--- src/rtl/seq_gen.sv ---
// Serial pattern transmitter: sends a captured pattern MSB-first,
// repeated rep_cnt times with an optional single 0 bit between repeats.
module seq_gen #(
  parameter int PAT_W = 4,
  parameter int CNT_W = 4,
  parameter logic [PAT_W-1:0] DEF_PAT = 4'b1011
) (
  input  logic             clk,
  input  logic             rst,
  input  logic             start,
  input  logic [PAT_W-1:0] pat_in,
  input  logic [CNT_W-1:0] rep_cnt,
  input  logic             gap_en,
  input  logic             abort,
  output logic             q_out,
  output logic             valid,
  output logic             busy,
  output logic             done
);

  localparam int BW = $clog2(PAT_W);
  localparam logic [BW-1:0] LAST = BW'(PAT_W - 1);

  typedef enum logic [1:0] {
    IDLE,
    SEND,
    GAP,
    DONE
  } state_t;

  state_t state_q, state_d;

  logic [PAT_W-1:0] shreg_q;
  logic [PAT_W-1:0] pat_q;
  logic [BW-1:0]    bit_q;
  logic [CNT_W-1:0] rep_q;
  logic             gap_q;

  logic last_bit;
  logic q_d, valid_d, busy_d, done_d;

  assign last_bit = (bit_q == LAST);

  always_comb begin
    state_d = state_q;
    unique case (state_q)
      IDLE: begin
        if (start) begin
          state_d = (rep_cnt == '0) ? DONE : SEND;
        end
      end
      SEND: begin
        if (abort) begin
          state_d = IDLE;
        end else if (last_bit) begin
          if (rep_q <= CNT_W'(1)) begin
            state_d = DONE;
          end else if (gap_q) begin
            state_d = GAP;
          end else begin
            state_d = SEND;
          end
        end
      end
      GAP: begin
        state_d = abort ? IDLE : SEND;
      end
      DONE: begin
        state_d = IDLE;
      end
      default: begin
        state_d = IDLE;
      end
    endcase
  end

  // Output flops track the state one cycle behind; abort blanks them at once.
  always_comb begin
    q_d     = 1'b0;
    valid_d = 1'b0;
    busy_d  = 1'b0;
    done_d  = 1'b0;
    unique case (state_q)
      SEND: begin
        q_d     = shreg_q[PAT_W-1] & ~abort;
        valid_d = ~abort;
        busy_d  = ~abort;
      end
      GAP: begin
        valid_d = ~abort;
        busy_d  = ~abort;
      end
      DONE: begin
        done_d = 1'b1;
      end
      default: begin
        q_d = 1'b0;
      end
    endcase
  end

  always_ff @(posedge clk or posedge rst) begin
    if (rst) begin
      state_q <= IDLE;
      q_out   <= 1'b0;
      valid   <= 1'b0;
      busy    <= 1'b0;
      done    <= 1'b0;
    end else begin
      state_q <= state_d;
      q_out   <= q_d;
      valid   <= valid_d;
      busy    <= busy_d;
      done    <= done_d;
    end
  end

  always_ff @(posedge clk or posedge rst) begin
    if (rst) begin
      shreg_q <= DEF_PAT;
      pat_q   <= DEF_PAT;
      bit_q   <= '0;
      rep_q   <= '0;
      gap_q   <= 1'b0;
    end else begin
      unique case (state_q)
        IDLE: begin
          if (start) begin
            shreg_q <= pat_in;
            pat_q   <= pat_in;
            rep_q   <= rep_cnt;
            gap_q   <= gap_en;
            bit_q   <= '0;
          end
        end
        SEND: begin
          if (!abort) begin
            if (last_bit) begin
              shreg_q <= pat_q;
              bit_q   <= '0;
              rep_q   <= (rep_q != '0) ? rep_q - CNT_W'(1) : '0;
            end else begin
              shreg_q <= shreg_q << 1;
              bit_q   <= bit_q + BW'(1);
            end
          end
        end
        default: begin
          bit_q <= bit_q;
        end
      endcase
    end
  end

endmodule

--- config.mk ---
export PLATFORM = asap7
export DESIGN_NAME = seq_gen
export DESIGN_NICKNAME = d
export VERILOG_FILES = /design/src/rtl/seq_gen.sv
export SDC_FILE = /design/constraint.sdc
export NUM_CORES = 1
export LEC_CHECK = 0
export CAP_MARGIN = 10
export CORE_ASPECT_RATIO = 1.1
export CORE_MARGIN = 0.5
export CORE_UTILIZATION = 25
export CORNER = TC
export DETAILED_ROUTE_END_ITERATION = 7
export DONT_BUFFER_PORTS = 1
export PLACE_DENSITY = 0.52
export SLEW_MARGIN = 20
export SYNTH_ARGS = -nofsm -noshare
export SYNTH_HDL_FRONTEND = slang
export SYNTH_SLANG_ARGS = --single-unit
--- constraint.sdc ---
# times in ps, capacitances in fF
create_clock -name clk -period 664 [get_ports clk]
set_input_delay 66.4 -clock clk [delete_from_list [all_inputs] [get_ports clk]]
set_output_delay 66.4 -clock clk [all_outputs]
set_load 0.5 [all_outputs]
==> results.env <==
STATUS='finished, final reports clean'
GRT_MAX_DEGREE=21
REPORT.FINAL.HOLD_VIOL_COUNT=0
PATH_DELAY_FAMILY='compound AO/OA/AOI/OAI gates'
M2WIRELENGTH_UM=109
FINAL_DESIGN_UTILIZATION=0.289
NETLIST_AREA_UM2=16.1
CELL_AREA_AFTER_PLACEMENT_UM2=18.1
GRT_PASS1_WL_UM=442
HPWLAFTERDP_UM=211
CTS_ROOT_BUFFER='BUFx2_ASAP7_75t_R'
WORSTSETUPENDPOINTTYPE='register'
NETLIST_INSTANCES=110
CRITICAL_PATH_CLASS='reg2reg'
SHARE_SEQ_OF_TOTAL_POWER=0.449
POST_DRT_VIA_CELL_RATIO=5.60
GLOBAL_ROUTE.OVERFLOW_TOTAL=0
POWER_PER_CELL_AREA_mW_PER_MM2=9600
CRITICAL_PATH_CELL_LIST='INVx1 -> AO21x1 -> AO32x1 -> OAI21x1'
WL_M4_UM=21
LAYOUT.CELL_AREA.NON_FILLER_UM2=18.3
INT_PWR_mW=0.102
SYNTH.FF_LATCH_COUNT=20
NUM_VIAS=1047
ARRIVAL_PS=317
CRITICAL_PATH.N_BUFFERS_INVERTERS=1
CTS_SETUP_BUFFERS=0
CTS_TREE='done'
AREA_GROWTH_PCT=13.6
INSERTION_DELAY_PS=46
FIRST_GLOBAL_VIAS=939
MAXSLEWVIOLCOUNT=0
DETAIL_ROUTE.FIRST_PASS.ITERATIONS=2
CTS_HOLD_REPAIR.BUFFERS=0
FINALCLOCKSKEW_PS=4.19
CTS_HTREE_LEVELS=1
FINAL_LAYOUT_SIZE_SUFFIX_GT1_FRAC=0.168
CRITICAL_PATH.STARTPOINT_TYPE='register'
RSZ0062_AT_GRT='no'
DIE_H_UM=9.42
TRITONCTS_BUFFER_COUNT=3
DR.FIRST_ITER.DRC_COUNT=45
CLKTRANSATPATHREGS_PS=31
GP_CONGESTION=0.516
WORST_SLEW_PIN_SLEW_PS=189
AVGSYNTHCELLAREA_UM2=0.146
CTSLONGESTPATHBUFFERS=2
CORE_UM2=63.3
CELLLEAKAGEPOWER_nW=9.52
YS_TYPES=27
ROUTE.M3.WL_UM=131
NFILLCELLS=300
DIE_AREA_UM2=81.4
ANT_NETS=0
GLOBAL_ROUTE.USAGE.TOTAL=0.0436
WORST_PATH_LARGEST_CELL_DELAY_PS=98
CP_SLOWEST_CELL='DFFASRHQNx1_ASAP7_75t_R'
FLOORPLAN.INITIALDENSITY=0.254
YOSYS_WARNINGS=1
WORST_IR_DROP_VDD_V=0.00118
COMB_POWER_SHARE=0.465
POWER_SWITCHING_SHARE=0.418
MAX_FREQ_MHz=3450
FLOORPLAN.ROWS=31
FINAL_PERIOD_MINUS_WORST_SETUP_SLACK_PS=290
CRITICAL_PATH.MAX_FANOUT=11
BUFFERS_ON_PORTS=0
LAYOUT.NETS=140
FINALSETUPVIOLCOUNT=0
TIMING.SETUP.TNS_PS=0
SEQUENTIAL_SHARE_OF_THE_SYNTHESIZED_AREA=0.471
POST-LAYOUT-TOTAL-POWER_mW=0.176
SLEW-LIMIT-HEADROOM=0.410
CLOCK_NETWORK_FRACTION_OF_TOTAL_POWER=0.086
MIN_PERIOD_OVER_PERIOD=0.436
NUMBER_OF_ANTENNA_CELLS_INSERTED=0
CLOCK_SINKS=20
CTSRESIZECOUNT=0
WORST_HOLD_PATH_TYPE='in2reg'
MAXCAPVIOLATIONS=0
ROUTE.FINAL.WIRE_LENGTH_UM=280
TOTAL_SWITCHING_POWER_mW=0.0734
CRIT_REQUIRED_PS=691
ROUTE.DETAILED.DRC=0
AVGROUTEDWIREPERCELL_UM=1.50
DIE_W_UM=8.65
PIN_COUNT=17
-- cell usage after synthesis, drive strengths merged --
master	n	area, µm²
OR3	7	0.612
AND4	2	0.204
NAND3	1	0.160
OA21	7	0.714
AOI22	5	0.729
NOR2	5	0.437
BUF	7	0.671
OA211	1	0.117
OR2	6	0.525
AOI21	6	0.700
AO222	1	0.175
NAND2	9	0.787
TIEHI	1	0.0437
AND3	1	0.0875
AOI221	1	0.204
INV	13	0.583
AND2	1	0.0875
OAI21	1	0.117
AO21	8	0.714
OR4	2	0.204
DFFASRHQN	20	7.58
AO32	3	0.350
OAI22	2	0.292
-- path summary, 6_finish.rpt --
| check | startpoint | end | slack, ps | cells past startpoint |
|---|---|---|---|---|
| min in group asynchronous | rst | bit_q[1] | 44 | 1 |
| worst min-delay path | abort | busy | 7 | 1 |
| max in group asynchronous | rst | shreg_q[0] | 542 | 1 |
| worst min register to register | shreg_q[1] | shreg_q[1] | 55 | 1 |
| worst max-delay path | state_q[1] | state_q[0] | 374 | 4 |
| worst max register to register | state_q[1] | state_q[0] | 374 | 4 |
-- power groups by stage --
| stage | Sequential, mW | Combinational [mW] | Clock [mW] |
|---|---|---|---|
| after global placement | 0.0800 | 0.0809 | 0 |
| after floorplan | 0.0727 | 0.0883 | 0 |
| after detailed placement | 0.0803 | 0.0816 | 0 |
| after global routing | 0.0805 | 0.0860 | 0.0162 |
| after CTS | 0.0790 | 0.0820 | 0.0156 |
| final | 0.0789 | 0.0816 | 0.0151 |
-- layout by cell type (no fill, tap or decap), types with 2 or more instances in the layout --
cell type / synthesis / layout
NAND2x1_ASAP7_75t_R: 9 / 9
OR4x1_ASAP7_75t_R: 2 / 2
AOI21x1_ASAP7_75t_R: 6 / 6
TIEHIx1_ASAP7_75t_R: 1 / 20
DFFASRHQNx1_ASAP7_75t_R: 20 / 20
AND4x1_ASAP7_75t_R: 2 / 2
OAI22x1_ASAP7_75t_R: 2 / 2
NOR2x1_ASAP7_75t_R: 5 / 5
INVx1_ASAP7_75t_R: 12 / 12
AOI22x1_ASAP7_75t_R: 5 / 5
AO32x1_ASAP7_75t_R: 3 / 3
OR2x2_ASAP7_75t_R: 6 / 6
OR3x1_ASAP7_75t_R: 7 / 7
BUFx2_ASAP7_75t_R: 4 / 3
AO21x1_ASAP7_75t_R: 7 / 7
OA21x2_ASAP7_75t_R: 7 / 7
-- final cells by class --
cell class	count	area, µm²	share of cell area
sequential	20	7.58	0.415
multi-input combinational	69	7.22	0.395
tap	62	1.81	0.0989
tie	20	0.875	0.0478
inverter	13	0.583	0.0319
clock buffer	3	0.219	0.0120
-- sequential cells by signal (all words and copies together), names as in the netlist --
signal,flops
pat_q,4
rep_q,4
shreg_q,4
bit_q,2
state_q,2
busy,1
done,1
gap_q,1
q_out,1
-- routing by layer --
layer,vias to the layer above,track usage,part of all wire
M4,11,0.0115,0.075
M5,0,0.0272,0.061
M6,0,0,0
M7,-,0,0
M1,390,-,-
M3,48,0.0803,0.47
M2,598,0.0958,0.39
-- stage by stage --
step	std cells	setup slack, ps	hold WS (ps)
detailed placement	184	375	56.7
CTS	187	375	5.15
floorplan	129	433	54.6
global route	187	363	2.89
global placement	184	378	56.7
finish	187	374	6.67
-- worst reg2reg max path, stage delays in order (launching register included) --
cell and delay, ps:
DFFASRHQNx1_ASAP7_75t_R 98, INVx1_ASAP7_75t_R 42, AO21x1_ASAP7_75t_R 66, AO32x1_ASAP7_75t_R 56, OAI21x1_ASAP7_75t_R 9
-- kinds of logic (layout without fill, tap and decap cells) --
group                  after synthesis  in the layout  share of synthesized area
AO/OA/AOI/OAI                       35             35                      0.255
AND/OR/NAND/NOR                     34             34                      0.193
flip-flops                          20             20                      0.471
buffers and inverters               20             16                     0.0779
other                                1             20                    0.00272
No activity file was read; power rests on OpenSTA's default activity.
